**src/rtl/cmd_link_pkg.sv**
```systemverilog
// Shared definitions for the command link initiator.
//   state_t  : initiator FSM states
//   status_t : response status codes reported on rsp_status
//   RW_BIT   : bit position of the read/write flag in the command byte
//   ID_W     : register id width
//   SIZE_W   : payload size field width
package cmd_link_pkg;

    localparam int RW_BIT = 7;
    localparam int ID_W   = 7;
    localparam int SIZE_W = 8;

    typedef enum logic [2:0] {
        ST_IDLE,
        ST_WAIT_CTS,
        ST_SEND_CMD,
        ST_SEND_SIZE,
        ST_SEND_DATA,
        ST_RECV_DATA,
        ST_FINISH
    } state_t;

    typedef enum logic [1:0] {
        STATUS_OK       = 2'd0,
        STATUS_BAD_SIZE = 2'd1,
        STATUS_TIMEOUT  = 2'd2,
        STATUS_RX_ERROR = 2'd3
    } status_t;

endpackage

```
**src/rtl/cmd_watchdog.sv**
```systemverilog
// Wait-phase watchdog for the command initiator.
//   clk     : system clock
//   reset   : synchronous, active-high
//   clear   : restart the count from zero (state entry / byte progress)
//   enable  : count only while the initiator is in a wait phase
//   expired : high during the TIMEOUT_CYCLES-th cycle since the last clear
module cmd_watchdog #(
    parameter int TIMEOUT_CYCLES = 50000
) (
    input  logic clk,
    input  logic reset,
    input  logic clear,
    input  logic enable,
    output logic expired
);

    localparam int CNT_W = $clog2(TIMEOUT_CYCLES + 1);
    localparam logic [CNT_W-1:0] LAST = CNT_W'(TIMEOUT_CYCLES - 1);

    logic [CNT_W-1:0] count;

    // Count saturates at LAST so a stalled consumer cannot wrap it back.
    always_ff @(posedge clk) begin
        if (reset || clear || !enable) begin
            count <= '0;
        end else if (count != LAST) begin
            count <= count + CNT_W'(1);
        end
    end

    // Flag in the last allowed cycle so the FSM is in FINISH exactly
    // TIMEOUT_CYCLES cycles after entering the wait phase.
    assign expired = enable && (count == LAST);

endmodule

```
**src/rtl/cmd_initiator.sv**
```systemverilog
// Command initiator: accepts one host command, sends it over a UART link
// ({rw,id}, size, then payload for writes), collects the payload for reads,
// and returns one response pulse with status and read data.
//   clk, reset                     : clock, synchronous active-high reset
//   req_valid/req_ready            : host command handshake
//   req_rw, req_id, req_size,
//   req_wdata                      : command fields (byte k = bits [8k+7:8k])
//   rsp_valid, rsp_rdata, rsp_status : one-cycle response, fields held after
//   tx_write, tx_byte, tx_done     : UART transmitter interface
//   rx_byte, rx_done, rx_error     : UART receiver interface
//   uart_rts (out), uart_cts (in)  : active-low flow control
module cmd_initiator
    import cmd_link_pkg::*;
#(
    parameter int MAX_PAYLOAD_BYTES = 8,
    parameter int TIMEOUT_CYCLES    = 50000
) (
    input  logic                           clk,
    input  logic                           reset,
    input  logic                           req_valid,
    output logic                           req_ready,
    input  logic                           req_rw,
    input  logic [ID_W-1:0]                req_id,
    input  logic [SIZE_W-1:0]              req_size,
    input  logic [8*MAX_PAYLOAD_BYTES-1:0] req_wdata,
    output logic                           rsp_valid,
    output logic [8*MAX_PAYLOAD_BYTES-1:0] rsp_rdata,
    output logic [1:0]                     rsp_status,
    output logic                           tx_write,
    output logic [7:0]                     tx_byte,
    input  logic                           tx_done,
    input  logic [7:0]                     rx_byte,
    input  logic                           rx_done,
    input  logic                           rx_error,
    output logic                           uart_rts,
    input  logic                           uart_cts
);

    localparam int IDX_W = $clog2(MAX_PAYLOAD_BYTES) + 1;
    localparam int PAY_W = 8 * MAX_PAYLOAD_BYTES;
    localparam logic [SIZE_W-1:0] MAX_SIZE = SIZE_W'(MAX_PAYLOAD_BYTES);

    state_t             state, state_d;
    logic               rw_q;
    logic [ID_W-1:0]    id_q;
    logic [SIZE_W-1:0]  size_q;
    logic [PAY_W-1:0]   wdata_q;
    logic [PAY_W-1:0]   rdata_q, rdata_n;
    logic [IDX_W-1:0]   idx;
    logic               sent;        // current byte already handed to the transmitter

    logic               accept, size_bad, idx_last;
    logic               send_now, tx_adv, rx_store, finish;
    logic [7:0]         send_byte;
    status_t            fin_status;
    logic               wd_clear, wd_enable, wd_expired;

    assign req_ready = (state == ST_IDLE) && uart_cts;
    assign size_bad  = (req_size == '0) || (req_size > MAX_SIZE);
    assign idx_last  = (SIZE_W'(idx) == size_q - SIZE_W'(1));

    always_comb begin
        state_d    = state;
        accept     = 1'b0;
        send_now   = 1'b0;
        send_byte  = '0;
        tx_adv     = 1'b0;
        rx_store   = 1'b0;
        finish     = 1'b0;
        fin_status = STATUS_OK;
        case (state)
            ST_IDLE: begin
                if (req_valid && req_ready) begin
                    accept = 1'b1;
                    if (size_bad) begin
                        state_d    = ST_FINISH;
                        finish     = 1'b1;
                        fin_status = STATUS_BAD_SIZE;
                    end else begin
                        state_d = ST_WAIT_CTS;
                    end
                end
            end
            ST_WAIT_CTS: begin
                if (!uart_cts) begin
                    state_d = ST_SEND_CMD;
                end else if (wd_expired) begin
                    state_d    = ST_FINISH;
                    finish     = 1'b1;
                    fin_status = STATUS_TIMEOUT;
                end
            end
            ST_SEND_CMD: begin
                if (!sent) begin
                    send_now             = 1'b1;
                    send_byte[RW_BIT]    = rw_q;
                    send_byte[ID_W-1:0]  = id_q;
                end else if (tx_done) begin
                    tx_adv  = 1'b1;
                    state_d = ST_SEND_SIZE;
                end else if (wd_expired) begin
                    state_d    = ST_FINISH;
                    finish     = 1'b1;
                    fin_status = STATUS_TIMEOUT;
                end
            end
            ST_SEND_SIZE: begin
                if (!sent) begin
                    send_now  = 1'b1;
                    send_byte = size_q;
                end else if (tx_done) begin
                    tx_adv  = 1'b1;
                    state_d = rw_q ? ST_SEND_DATA : ST_RECV_DATA;
                end else if (wd_expired) begin
                    state_d    = ST_FINISH;
                    finish     = 1'b1;
                    fin_status = STATUS_TIMEOUT;
                end
            end
            ST_SEND_DATA: begin
                if (!sent) begin
                    send_now  = 1'b1;
                    send_byte = wdata_q[int'(idx)*8 +: 8];
                end else if (tx_done) begin
                    tx_adv = 1'b1;
                    if (idx_last) begin
                        state_d = ST_FINISH;
                        finish  = 1'b1;
                    end
                end else if (wd_expired) begin
                    state_d    = ST_FINISH;
                    finish     = 1'b1;
                    fin_status = STATUS_TIMEOUT;
                end
            end
            ST_RECV_DATA: begin
                // A fault on the byte wins over a simultaneous rx_done.
                if (rx_error) begin
                    state_d    = ST_FINISH;
                    finish     = 1'b1;
                    fin_status = STATUS_RX_ERROR;
                end else if (rx_done) begin
                    rx_store = 1'b1;
                    if (idx_last) begin
                        state_d = ST_FINISH;
                        finish  = 1'b1;
                    end
                end else if (wd_expired) begin
                    state_d    = ST_FINISH;
                    finish     = 1'b1;
                    fin_status = STATUS_TIMEOUT;
                end
            end
            ST_FINISH: begin
                state_d = ST_IDLE;
            end
            default: begin
                state_d = ST_IDLE;
            end
        endcase
    end

    // Capture register as it will look after this cycle; the response
    // snapshot uses it so the final received byte is included.
    always_comb begin
        rdata_n = rdata_q;
        if (accept) begin
            rdata_n = '0;
        end else if (rx_store) begin
            rdata_n[int'(idx)*8 +: 8] = rx_byte;
        end
    end

    assign wd_enable = (state == ST_WAIT_CTS)  || (state == ST_SEND_CMD) ||
                       (state == ST_SEND_SIZE) || (state == ST_SEND_DATA) ||
                       (state == ST_RECV_DATA);
    assign wd_clear  = (state_d != state) || tx_done || rx_done;

    cmd_watchdog #(
        .TIMEOUT_CYCLES (TIMEOUT_CYCLES)
    ) u_watchdog (
        .clk     (clk),
        .reset   (reset),
        .clear   (wd_clear),
        .enable  (wd_enable),
        .expired (wd_expired)
    );

    always_ff @(posedge clk) begin
        if (reset) begin
            state      <= ST_IDLE;
            sent       <= 1'b0;
            idx        <= '0;
            rdata_q    <= '0;
            uart_rts   <= 1'b1;
            tx_write   <= 1'b0;
            tx_byte    <= '0;
            rsp_valid  <= 1'b0;
            rsp_status <= '0;
            rsp_rdata  <= '0;
        end else begin
            state     <= state_d;
            tx_write  <= send_now;
            rsp_valid <= finish;
            rdata_q   <= rdata_n;
            if (send_now) begin
                tx_byte <= send_byte;
            end
            if ((state_d != state) || tx_adv) begin
                sent <= 1'b0;
            end else if (send_now) begin
                sent <= 1'b1;
            end
            if (accept) begin
                idx <= '0;
            end else if (rx_store || (tx_adv && (state == ST_SEND_DATA))) begin
                idx <= idx + IDX_W'(1);
            end
            if (accept && !size_bad) begin
                uart_rts <= 1'b0;
            end else if (finish) begin
                uart_rts <= 1'b1;
            end
            if (finish) begin
                rsp_status <= fin_status;
                rsp_rdata  <= rdata_n;
            end
        end
    end

    // Command fields only matter after an accept, so they carry no reset.
    always_ff @(posedge clk) begin
        if (accept) begin
            rw_q    <= req_rw;
            id_q    <= req_id;
            size_q  <= req_size;
            wdata_q <= req_wdata;
        end
    end

endmodule

```
**config.mk**
```make
export PLATFORM = ihp-sg13g2
export DESIGN_NAME = cmd_initiator
export DESIGN_NICKNAME = d
export VERILOG_FILES = /design/src/rtl/cmd_link_pkg.sv /design/src/rtl/cmd_watchdog.sv /design/src/rtl/cmd_initiator.sv
export SDC_FILE = /design/constraint.sdc
export NUM_CORES = 1
export LEC_CHECK = 0
export CORE_UTILIZATION = 56
export CTS_CLUSTER_DIAMETER = 40
export DETAILED_ROUTE_END_ITERATION = 8
export DONT_BUFFER_PORTS = 1
export PLACE_DENSITY_LB_ADDON = 0.08
export SLEW_MARGIN = 10
export SYNTH_ARGS = -nofsm -noshare
export SYNTH_HDL_FRONTEND = slang
export SYNTH_SLANG_ARGS = --single-unit
```
**constraint.sdc**
```tcl
create_clock -name clk -period 1.6 [get_ports clk]
set_clock_uncertainty 0.15 [all_clocks]
set_input_delay 0.16 -clock clk [delete_from_list [all_inputs] [get_ports clk]]
set_output_delay 0.16 -clock clk [all_outputs]
set_load 0.01 [all_outputs]
```
Yosys cells after proc, flatten, opt, wreduce, memory -nomap -nowiden
Index checks and enable logic that the tools add are counted.
Widths: inputs -> output; s select.
- $add $sub $neg: 4
- magnitude comparators: 1
- eq/ne operators: 9
- shifts and indexed selects: 3
- multiplexer cells: 55
- reductions and logical operators: 25
- operators by type and width (cell ; count):
    $mux 64 ; 2
    $bwmux 64 ; 1
    $shift 8x33->64 const A ; 1
    $shiftx 64x8->8 ; 1
    $shiftx 8x33->64 ; 1
    $mux 3 ; 13
    $neg 7->33 ; 1
    $mux 1 ; 26
    $mux 8 ; 3
    $pmux 8 s3 ; 1
    $pmux 3 s6 ; 1
    $add 16x1->16 const B ; 1
    $eq 16x16->1 const B ; 1
    $ne 16x16->1 const B ; 1
    $mux 2 ; 6
    $logic_or 1x1->1 ; 11
    $eq 4x8->1 ; 1
    $gt 8x4->1 const B ; 1
    $logic_not 8->1 ; 1
    $pmux 2 s4 ; 1
    $sub 8x1->8 const B ; 1
    $eq 3x2->1 const B ; 2
    $eq 3x3->1 const B ; 2
    $reduce_or 2->1 ; 3
    9 further kinds ; 14
- register bits after elaboration: 245
- output and inout port bits: 78
- logic and storage cells: 112

Logic depth before layout (Yosys ltp)
Gate-level depths: netlist of run 1.
- word-level depth: 15
- depth in mapped cells: 11
- depth with buffers taken out: 6

Cells and area by module
From an unflattened synthesis of run 1, not the netlist that was laid out.
- cells, all modules: 992
- area total of the unflattened synthesis: 20858.1 um^2
- modules (own cells, without submodules) (module ; instances ; cells each ; area each (um^2) ; seq. area each (um^2)):
    cmd_initiator ; 1 ; 904 ; 19363.0 ; 11218.4
    cmd_watchdog ; 1 ; 88 ; 1495.1 ; 783.8

Worst setup path after synthesis of run 1
OpenSTA, ideal clock, no wires.
- path type: reg-to-reg
- from: register u_watchdog.count[1]
- to: register rsp_rdata[12]
- data arrival time: 1.329 ns
- data required time: 1.323 ns
- slack: -0.006 ns
- stages on the path, launching flop included: 11
- path buffers: 4
- period minus slack after synthesis: 1.606 ns
- cell sequence: dfrbpq_1 > nand4_1 > or4_1 > buf_4 > nor3_2 > o21ai_1 > and3_1 > buf_4 > buf_16 > buf_16 > a22oi_1
- cells in the longest elaborated chain, start to end: 6
- elaborated cells between the ends (all ways): 11
- those cells by class: eq/ne (1); mux (9); reduce/logical (1)
- ends and longest elaborated chain (what ; line ; RTL):
    from (decl) ; cmd_watchdog.sv:20 ; logic [CNT_W-1:0] count;
    from (signal assigned) ; cmd_watchdog.sv:27 ; count <= count + CNT_W'(1);
    $eq 16x16->1 * ; cmd_watchdog.sv:33 ; assign expired = enable && (count == LAST);
    $logic_and 1x1->1 * ; cmd_watchdog.sv:33 ;
    $mux 1 * ; -- ;
    $mux 1, on equally long branches ; cmd_initiator.sv:111, cmd_initiator.sv:124, cmd_initiator.sv:142 ;
    $mux 1, on equally long branches ; cmd_initiator.sv:94, cmd_initiator.sv:121, cmd_initiator.sv:138 ;
    $pmux 1 s5 * ; cmd_initiator.sv:71 ; case (state)
    to (signal assigned) ; cmd_initiator.sv:226 ; rsp_rdata <= rdata_n;
    to (decl) ; cmd_initiator.sv:27 ; output logic [8*MAX_PAYLOAD_BYTES-1:0] rsp_rdata,
Every way passes the cells marked *; elsewhere a longest branch is shown, timed or not.
A chain may end at the register's enable or synchronous reset.

Final worst setup path of run 1
- from: register u_watchdog.count[2]
- to: register rsp_rdata[55]
Same word-level chain as after synthesis.

==> results.txt, run 1 <==
Combinational power share: 0.076
Status: complete, but fails checks
Routability-driven placement congestion ratio: 0.548
Leak Pwr: 743 nW
Htree depth: 3
Antenna-violating nets left: 0
Total CTS buffers: 52
Slew headroom: 0.903
Complex-gate fraction of the synthesized area: 0.0468
First-pass GRT wire length: 63,800 µm
Row cnt: 50
Most used DFF post-synth: dfrbpq_1
IO Pins: 173
Worst hold path class: input port to flop
Input/output buffers: 0
CP Max Fanout: 7
Filler instances: 1,325
Worst Setup Start Kind: flop
Worst setup EP type: flop
# nets final: 1,610
Syn Inst Count: 997
Post-synthesis xor/xnor area fraction: 0.0140
Clock slew seen by the registers of the worst setup and hold paths: 0.02 ns
Max-fanout violation count: 0
Clk sinks: 245
Fin. Hold Viols: 0
Post-Place Cell Area: 23,300 µm²
CTS max path bufs: 3
Die ar.: 51,800 µm²
Die H: 228 µm
Number of synthesized register bits: 245
Setup violators final: 9
Area grow syn2layout: 37.4%
Chip Width: 228 µm
Seq pwr share: 0.520
CP arrival: 1.65 ns
Part of the cycle the worst path needs: 1.01
Layout Utilization: 0.787
Vias per std cell: 5.30
Final Max Slew Viols: 0
Total track usage: 0.107
Failing checks: setup timing
Overall Power: 18.0 mW
Vias in the first global route: 9,003
Hold WS: 0.0299 ns
Pin count of the biggest net entering global routing: 18
CP required: 1.63 ns
RSZ-0062 raised after global routing: yes
Post-route cell area: 28,600 µm²
WL per Instance: 27.3 µm
Drt pass-1 iters: 4
Initial Util: 0.573
Simple-gate area share of the yosys netlist: 0.108
Sw frac: 0.169
Peak supply drop: 10.4 mV
Synthesized cell area: 20,800 µm²
Seq/Total Area, Yosys: 0.577
Total congestion overflow: 0
CTS tree: done
Setup CP Type: flop to flop
Clk root buf: buf_8
Cell-internal power: 15.0 mW
Achievable Freq: 0.616 GHz
DRT Wirelength: 42,300 µm
DRC Markers: 0
Pre-CTS setup slack: -0.159 ns
Power Dens Cells: 630 nW/µm²
Yosys warning total: 1
DR iter-0 viols: 365
Final min period: 1.62 ns
# Taps: 0
HPWL Detailed: 30,100 µm
Switching pwr: 3.04 mW
Proportion of layout cells with a drive suffix above 1: 0.120
Core ar.: 36,300 µm²
Initial antenna violation count: 0
Via count: 8,205
Worst-Margin Slew: 0.244 ns
Yosys cell types: 35
Largest family of logic cells by synthesized area: multiplexers
Clock power frac: 0.405
Mux cell area share after synthesis: 0.182
MaxCap Viol Count: 0
Syn Area/Cell: 20.9 µm²
Clock Latency Late Sink: 0.32 ns
Final worst slack: -0.0239 ns
==> logic make-up after synthesis <==
| logic type | Yosys count |
|---|---|
| buffers and inverters | 194 |
| other | 1 |
| AO/OA/AOI/OAI | 92 |
| flip-flops | 245 |
| AND/OR/NAND/NOR | 254 |
| XOR/XNOR | 20 |
| multiplexers | 191 |
==> through the flow <==
stage,TNS [ns],instances
3_5_place_dp,-5.61,1330
4_1_cts,-0.524,1529
3_3_place_gp,-3.30,1329
5_1_grt,-6.28,1547
2_1_floorplan,0,1241
6_report,-0.0868,1549
==> placed cells by master (no fill, tap or decap), drive strengths merged, types with 2 or more instances in the layout <==
cell type and n:
nand3 13, o21ai 12, and2 34, nand4 10, and3 4, tiehi 245, nor2b 30, a22oi 62
inv 137, and4 2, dfrbpq 245, nor2 31, nor4 19, xor2 7, a21o 3, mux4 16
buf 257, nand2 67, xnor2 13, dlygate4sd3 106, nand2b 9, nor3 27, antennanp 2, or2 3
or3 3, mux2 175, a21oi 14
==> layer usage <==
| layer | global-route usage | part of all wire | routed length [µm] | vias to the layer above |
|---|---|---|---|---|
| Metal1 | - | - | - | 4415 |
| Metal2 | 0.266 | 0.54 | 22900 | 3697 |
| Metal3 | 0.171 | 0.44 | 18600 | 93 |
| Metal4 | 0 | 0.018 | 755 | 0 |
| Metal5 | 0 | 0 | 0 | - |
==> final cells by class <==
class / instances / area, µm² / share of cell area
sequential: 245 / 12000 / 0.421
multi-input combinational: 557 / 7450 / 0.261
inverter: 113 / 615 / 0.0215
tie: 245 / 1780 / 0.0622
clock buffer: 62 / 2530 / 0.0885
clock inverter: 24 / 167 / 0.00584
timing repair buffer: 301 / 3990 / 0.140
antenna: 2 / 10.9 / 0.000381
==> flip-flops by register name, summed over array words and instances, names as in the netlist, 2 cells and up <==
register	count
size_q	8
state	3
rdata_q	64
u_watchdog.count	16
id_q	7
rsp_rdata	64
wdata_q	64
idx	4
tx_byte	8
rsp_status	2
==> cells in the mapped netlist, types with 7 or more instances <==
cell type	number	area, µm²
dfrbpq_1	245	12000
mux2_1	175	3180
inv_1	113	615
nand2_1	67	486
a22oi_1	62	673
buf_1	43	312
and2_1	34	308
nor2_1	31	225
nor2b_1	30	272
nor3_1	25	227
buf_2	24	218
nor4_1	18	196
mux4_1	16	610
nand3_1	13	118
xnor2_1	13	189
a21oi_1	12	109
o21ai_1	12	109
nand4_1	10	109
buf_4	9	131
nand2b_1	9	81.6
xor2_1	7	102
==> power by group through the flow <==
stage,logic (mW),clock network (mW),registers (mW)
finish,1.36,7.28,9.36
global route,1.47,7.58,9.41
CTS,1.27,7.30,9.35
detailed placement,1.06,0,9.41
global placement,1.05,0,9.40
floorplan,0.846,0,9.28
==> critical path, cell delays in order, from the launching register on <==
cell      delay [ns]
dfrbpq_2        0.19
nand4_1         0.14
or4_1           0.26
nor3_2          0.13
o21ai_1         0.13
and3_1          0.12
buf_8           0.11
buf_16          0.09
buf_16          0.07
a22oi_1         0.10
==> final timing paths <==
path                                          from                          to  slack [ns]  cells after the start
hold reg to reg              wdata_q[13]$_DFFE_PP_       wdata_q[13]$_DFFE_PP_        0.17                      1
setup / recovery  u_watchdog.count[2]$_SDFFE_PP0P_  rsp_rdata[55]$_SDFFE_PP0P_       -0.02                      9
setup reg to reg  u_watchdog.count[2]$_SDFFE_PP0P_  rsp_rdata[55]$_SDFFE_PP0P_       -0.02                      9
hold / removal                            uart_cts         state[1]$_SDFF_PP0_        0.03                      4
==> what timing repair did <==
action | CTS | global route
resized for setup | 32 | 59
hold endpoints to repair | 132 | 0
setup buffers | 7 | 17
setup endpoints to repair | 117 | 185
pin swaps | 19 | 45
hold buffers | 106 | 0
(Power assumes the default switching activity.)
==> run 2: changes to the inputs <==
SYNTH_HIERARCHICAL = 1   (was unset)
==> run 2 against run 1 <==
  * The flow still finishes with violations (setup timing)
  * Sequential power is essentially flat
  * Worst hold slack gained 0.013 ns
  * Clock-buffer cell count grew 8
  * Sequential cell count is the same
  * Cell count shrank 0.32%
  * Critical endpoint is now rsp_rdata[35]$_SDFFE_PP0P_
  * Largest power group unchanged
==> results.txt, run 2 <==
Commonest cells post-synth: 245 x dfrbpq_1, 173 x mux2_1, 113 x inv_1
Max-fanout violation count: 0 (unchanged)
Worst hold path class: input port to flop
CP endpoint: rsp_rdata[35]$_SDFFE_PP0P_
Slew headroom: 0.855 (-0.0480)
Vias in the first global route: 8,853 (-1.7%)
Worst-Margin Slew: 0.364 ns (+0.120 ns)
Post-route cell area: 28,800 µm² (+0.66%)
CP required: 1.63 ns (about the same)
Number of synthesized register bits: 245 (unchanged)
Biggest regs: rdata_q x64, rsp_rdata x64, wdata_q x64
Die ar.: 52,000 µm² (+0.29%)
Worst Setup Start Kind: flop
Combinational power share: 0.073 (-0.003)
Pin count of the biggest net entering global routing: 23 (+5)
Via count: 8,197 (-0.098%)
MaxCap Viol Count: 0 (unchanged)
DRT Wirelength: 42,100 µm (-0.51%)
Syn Area/Cell: 21.0 µm² (+0.85%)
Switching pwr: 3.13 mW (+2.8%)
Antenna-violating nets left: 0 (unchanged)
Simple-gate area share of the yosys netlist: 0.102 (-0.00585)
CP Max Fanout: 7 (unchanged)
DR iter-0 viols: 404 (+11%)
Achievable Freq: 0.524 GHz (-15%)
CTS max path bufs: 3 (unchanged)
Synthesized cell area: 20,900 µm² (+0.34%)
Complex-gate fraction of the synthesized area: 0.0534 (+0.00664)
First-pass GRT wire length: 62,800 µm (-1.6%)
Cell with the most instances after synthesis: dfrbpq_1
Vias per std cell: 5.31 (+0.23%)
# Taps: 0 (unchanged)
Post-synthesis xor/xnor area fraction: 0.0118 (-0.00214)
Leak Pwr: 745 nW (+0.31%)
HPWL Detailed: 28,600 µm (-4.9%)
Syn Inst Count: 992 (-0.50%)
Clock power frac: 0.425 (+0.020)
Total track usage: 0.104 (-0.00245)
CTS tree: done
Total congestion overflow: 0 (unchanged)
Input/output buffers: 0 (unchanged)
DRC Markers: 0 (unchanged)
Largest family of logic cells by synthesized area: multiplexers
Seq/Total Area, Yosys: 0.575 (-0.00197)
Fin cells: 1,544 (-0.32%)
Setup violators final: 85 (+76)
Routability-driven placement congestion ratio: 0.530 (-3.4%)
Die H: 228 µm (+0.14%)
Area grow syn2layout: 37.8%
Commonest non-fill, non-tap cell in the layout: tiehi
Clk root buf: buf_8
CP arrival: 1.94 ns (+0.29 ns)
Htree depth: 3 (unchanged)
Seq pwr share: 0.503 (-0.017)
Total CTS buffers: 53 (+1.9%)
Commonest cells after routing, fill and taps aside: 245 x tiehi, 241 x dfrbpq_1, 173 x mux2_1, 121 x buf_1, 120 x inv_1
Status: complete, but fails checks
WL per Instance: 27.3 µm (-0.19%)
Initial Util: 0.573 (about the same)
Yosys warning total: 4 (+3)
Core ar.: 36,400 µm² (+0.25%)
Worst R2R End: rsp_rdata[35]$_SDFFE_PP0P_
Diodes inserted: 0 (-2)
Peak supply drop: 9.15 mV (-12%)
RSZ-0062 raised after global routing: yes
Placed Instances: 1,335 (+0.38%)
Fin. Hold Viols: 0 (unchanged)
R2R depth: 12 (+3)
Clk sinks: 245 (unchanged)
Most used DFF post-synth: dfrbpq_1
Yosys top cell area share: 0.575 (-0.00197)
Failing checks: setup timing
Cell-internal power: 15.5 mW (+3.3%)
Final Max Slew Viols: 0 (unchanged)
Clock Latency Late Sink: 0.31 ns (about the same)
Chip Width: 228 µm (+0.14%)
Initial antenna violation count: 0 (unchanged)
Power Dens Cells: 647 nW/µm² (+2.6%)
Sw frac: 0.168 (-0.000713)
Drt pass-1 iters: 5 (+1)
R2R setup slack: -0.31 ns (-0.28 ns)
Final min period: 1.91 ns (+0.284 ns)
IO Pins: 173 (unchanged)
Mux cell area share after synthesis: 0.180 (-0.00236)
Yosys cell types: 38 (+8.6%)
Setup CP Type: flop to flop
Proportion of layout cells with a drive suffix above 1: 0.144 (+0.0242)
R2r startpoint: u_watchdog/count[11]$_SDFFE_PP0P_
Launch point of the critical path: u_watchdog/count[11]$_SDFFE_PP0P_
# nets final: 1,602 (-0.50%)
Clock slew seen by the registers of the worst setup and hold paths: 0.03 ns (about the same)
Worst setup EP type: flop
Main area contributors after synthesis: dfrbpq_1 58%, mux2_1 15%, inv_1 2.9%, mux4_1 2.9%, a22oi_1 2.8%
Post-Place Cell Area: 23,400 µm² (+0.54%)
Cell accounting for the most synthesized area: dfrbpq_1
Row cnt: 50 (unchanged)
Part of the cycle the worst path needs: 1.19 (+0.177)
Final worst slack: -0.308 ns (-0.284 ns)
[run 2: cells by family (layout without fill, tap and decap cells)]
kind of cell / Yosys count / after routing
multiplexers: 189 / 189
buffers and inverters: 190 / 499
AO/OA/AOI/OAI: 110 / 110
other: 2 / 245
AND/OR/NAND/NOR: 239 / 239
flip-flops: 245 / 245
XOR/XNOR: 17 / 17
[run 2: power groups by stage]
| stage | clock, mW | combinational [mW] | sequential [mW] |
|---|---|---|---|
| global placement | 0 | 1.03 | 9.39 |
| finish | 7.89 | 1.35 | 9.35 |
| floorplan | 0 | 0.889 | 9.28 |
| CTS | 7.91 | 1.23 | 9.34 |
| detailed placement | 0 | 1.04 | 9.40 |
| global route | 8.18 | 1.46 | 9.40 |
[run 2: worst min-delay path by stage]
stage / startpoint / end / slack [ns] / cells past startpoint
6_report: uart_cts / state[2]$_SDFF_PP0_ / 0.04 / 4
5_1_grt: req_valid / state[2]$_SDFF_PP0_ / 0.03 / 4
4_1_cts: req_valid / rsp_status[0]$_SDFFE_PP0P_ / 0.02 / 5
3_5_place_dp: reset / rsp_status[0]$_SDFFE_PP0P_ / 0.08 / 1
3_3_place_gp: reset / tx_write$_SDFF_PP0_ / 0.07 / 1
2_1_floorplan: u_watchdog/count[0]$_SDFFE_PP0P_ / u_watchdog/count[0]$_SDFFE_PP0P_ / 0.13 / 1
[run 2: what timing repair did]
item,CTS,global route
resized for setup,31,71
pin swaps,9,36
hold buffers,94,0
setup endpoints to repair,181,198
endpoints found under the hold margin,118,0
setup buffers,11,13
[run 2: cell type report]
class                   instances  area [µm²]
tie cells                     245        1780
clock buffers                  70        2780
repair buffers                294        3910
inverters                     113         615
clock inverters                22         176
flip-flops and latches        245       12000
fillers                      1310        7630
multi-input cells             555        7480
[run 2: worst max-delay path: stages (launching register included)]
cell and delay, ns:
dfrbpq_2 0.18, or4_1 0.22, nor4_2 0.19, nand2_2 0.10, nor2_2 0.10, nand3b_1 0.11, nor3_2 0.14, nor3_2 0.08
nand2b_1 0.07, or3_2 0.14, buf_8 0.12, buf_2 0.11, a22oi_1 0.07
[run 2: routing by layer]
layer   GRT usage  wire (µm)  share of wire
Metal2      0.267      23600           0.56
Metal3      0.161      17500           0.42
Metal4   0.000589        944          0.022
Metal5          0          0              0
[run 2: per-stage QoR]
step | worst slack, ns | util | setup TNS [ns] | total power [mW] | hold slack (ns)
2_1_floorplan | -0.150 | - | -8.10 | 10.2 | 0.132
3_3_place_gp | -0.207 | 0.644 | -16.87 | 10.4 | 0.0741
3_5_place_dp | -0.239 | 0.644 | -19.49 | 10.4 | 0.0761
4_1_cts | -0.254 | 0.774 | -18.73 | 18.5 | 0.0230
5_1_grt | -0.384 | 0.790 | -28.13 | 19.0 | 0.0324
6_report | -0.308 | 0.790 | -21.09 | 18.6 | 0.0433
==> run 3: changes to the inputs <==
CORE_UTILIZATION = 65   (was 56)
clock period = 2.35 ns   (was 1.6 ns; I/O delays follow)
==> run 3 against run 2 <==
  * The run now ends clean
  * Wire length up 0.35%
  * Setup slack better by 0.51 ns
  * Largest cell class unchanged
  * Cell count down 7.8%
  * Non-clock buffer count down 115
==> results.txt, run 3 (synthesis gave the netlist of run 2 again) <==
Leak Pwr: 559 nW (-25%)
Max-fanout violation count: 0 (unchanged)
CTS tree: done
IO Pins: 173 (unchanged)
Slew headroom: 0.830 (-0.0244)
Worst-path cell chain: or4_1, nor4_2, nand2_2, nor2_2, nand3b_1, nor3_1, nor3_1, nand2b_1, or3_2, buf_8, buf_1, a22oi_1
Fin. Hold Viols: 0 (unchanged)
Area occupied by multi-input gates: 7260 µm² (-3.1%)
Switching pwr: 2.11 mW (-32%)
Hold depth: 2 (-2)
HP Start: reset
R2R setup slack: 0.21 ns (+0.51 ns)
MaxCap Viol Count: 0 (unchanged)
Clk sinks: 245 (unchanged)
DR iter-0 viols: 442 (+9.4%)
Cell-internal power: 10.3 mW (-34%)
Sw frac: 0.171 (+0.00239)
CP required: 2.39 ns (+0.76 ns)
Filler instances: 986 (-25%)
Final min period: 2.14 ns (+0.237 ns)
Clk root buf: buf_8
DRT Wirelength: 42,200 µm (+0.35%)
Total track usage: 0.122 (+0.0172)
Post-Place Cell Area: 22,300 µm² (-4.7%)
Combinational power share: 0.063 (-0.010)
Input/output buffers: 0 (unchanged)
HPWL Detailed: 27,700 µm (-3.3%)
Vias per std cell: 5.72 (+7.8%)
Power Dens Cells: 465 nW/µm² (-28%)
R2r startpoint: u_watchdog/count[11]$_SDFFE_PP0P_
Area grow syn2layout: 27.8%
Status: finished, final reports clean
Routability-driven placement congestion ratio: 0.530 (about the same)
Worst hold path class: input port to flop
# Taps: 0 (unchanged)
Initial antenna violation count: 0 (unchanged)
Post-route cell area: 26,700 µm² (-7.3%)
# nets final: 1,485 (-7.3%)
Clock Latency Late Sink: 0.31 ns (about the same)
Row cnt: 47 (-6.0%)
Die ar.: 45,900 µm² (-12%)
Clock slew seen by the registers of the worst setup and hold paths: 0.03 ns (about the same)
Total CTS buffers: 51 (-3.8%)
Antenna-violating nets left: 0 (unchanged)
Setup CP Type: flop to flop
Proportion of layout cells with a drive suffix above 1: 0.0710 (-0.0735)
Initial Util: 0.658 (+0.0842)
Chip Width: 214 µm (-6.1%)
Post-CTS setup buffer count: 0 (-11)
Biggest regs: rdata_q x64, rsp_rdata x64, wdata_q x64
Die H: 214 µm (-6.1%)
Worst R2R End: rsp_rdata[35]$_SDFFE_PP0P_
Seq pwr share: 0.515 (+0.012)
Commonest cells after routing, fill and taps aside: 245 x dfrbpq_1, 245 x tiehi, 173 x mux2_1, 121 x inv_1, 89 x dlygate4sd3_1
Final Max Slew Viols: 0 (unchanged)
Core ar.: 31,700 µm² (-13%)
CP arrival: 2.18 ns (+0.24 ns)
First-pass GRT wire length: 63,500 µm (+1.1%)
RSZ-0062 raised after global routing: no
Diodes inserted: 0 (unchanged)
Cell with the largest stage delay on the worst path: or4_1
Sequential cell area: 12,000 µm² (about the same)
CP Max Fanout: 8 (+1)
CTS max path bufs: 3 (unchanged)
Via count: 8,143 (-0.66%)
Htree depth: 3 (unchanged)
Part of the cycle the worst path needs: 0.913 (-0.280)
Drt pass-1 iters: 5 (unchanged)
Layout Utilization: 0.840 (+0.0499)
Total congestion overflow: 0 (unchanged)
Peak supply drop: 4.00 mV (-56%)
Worst-Margin Slew: 0.425 ns (+0.0612 ns)
Crit-path max cell delay: 0.25 ns (+0.03 ns)
CP most frequent cell: nor3_1
R2R depth: 12 (unchanged)
Clock power frac: 0.421 (-0.004)
Pin count of the biggest net entering global routing: 23 (unchanged)
Hold Path Sink: u_watchdog/count[0]$_SDFFE_PP0P_
Achievable Freq: 0.466 GHz (-11%)
Worst setup EP type: flop
Vias in the first global route: 8,622 (-2.6%)
WL per Instance: 29.7 µm (+8.9%)
DRC Markers: 0 (unchanged)
Setup violators final: 0 (-100%)
Setup TNS: 0 ns (+21.09 ns)
Worst Setup Start Kind: flop
run 3: worst max path at each step:
stage	from	endpoint	depth (start not counted)
floorplan	state[0]$_SDFF_PP0_	u_watchdog/count[10]$_SDFFE_PP0P_	17
global placement	u_watchdog/count[11]$_SDFFE_PP0P_	rsp_rdata[8]$_SDFFE_PP0P_	12
detailed placement	u_watchdog/count[11]$_SDFFE_PP0P_	rsp_rdata[35]$_SDFFE_PP0P_	12
CTS	u_watchdog/count[11]$_SDFFE_PP0P_	rsp_rdata[35]$_SDFFE_PP0P_	12
global route	u_watchdog/count[11]$_SDFFE_PP0P_	rsp_rdata[20]$_SDFFE_PP0P_	12
finish	u_watchdog/count[11]$_SDFFE_PP0P_	rsp_rdata[35]$_SDFFE_PP0P_	12
run 3: power groups by stage:
stage	Combinational (mW)	Sequential (mW)	Clock (mW)
after floorplan	0.600	6.32	0
after global placement	0.617	6.40	0
after detailed placement	0.631	6.41	0
after CTS	0.737	6.37	5.19
after global routing	0.847	6.42	5.40
final	0.782	6.39	5.22
run 3: timing repair:
item                                    in CTS  in global routing
endpoints found under the setup margin       0                 62
hold buffers                                89                  0
endpoints found under the hold margin      108                  0
gates resized for setup                      0                  4
run 3: metrics by stage:
stage	setup WS (ns)	hold WS, ns	instances	power (mW)
5_1_grt	0.0424	0.00612	1423	12.7
4_1_cts	0.0260	0.00222	1420	12.3
3_5_place_dp	0.0568	0.153	1245	7.04
2_1_floorplan	0.225	0.134	1235	6.92
6_report	0.205	0.0134	1423	12.4
3_3_place_gp	0.142	0.150	1245	7.02
run 3: layout make-up:
type	count	area share
Clock buffer	67	0.101
Clock inverter	19	0.00531
Inverter	113	0.0231
Multi-Input combinational cell	555	0.272
Sequential cell	245	0.450
Tie cell	245	0.0667
Timing Repair Buffer	179	0.0815
run 3: worst max-delay path: cells and delay by family, from the launching register on:
family | cells | cell delay [ns]
AOI/OAI and AO/OA | 1 | 0.09
buffers and inverters | 2 | 0.27
DFF | 1 | 0.22
and+or+nand+nor | 9 | 1.30
run 3: layer usage:
metal	GRT usage	up-vias	wire length [µm]
Metal3	0.181	183	17400
Metal1	-	4147	-
Metal4	0.00251	2	1230
Metal2	0.317	3811	23600
Metal5	0	-	17
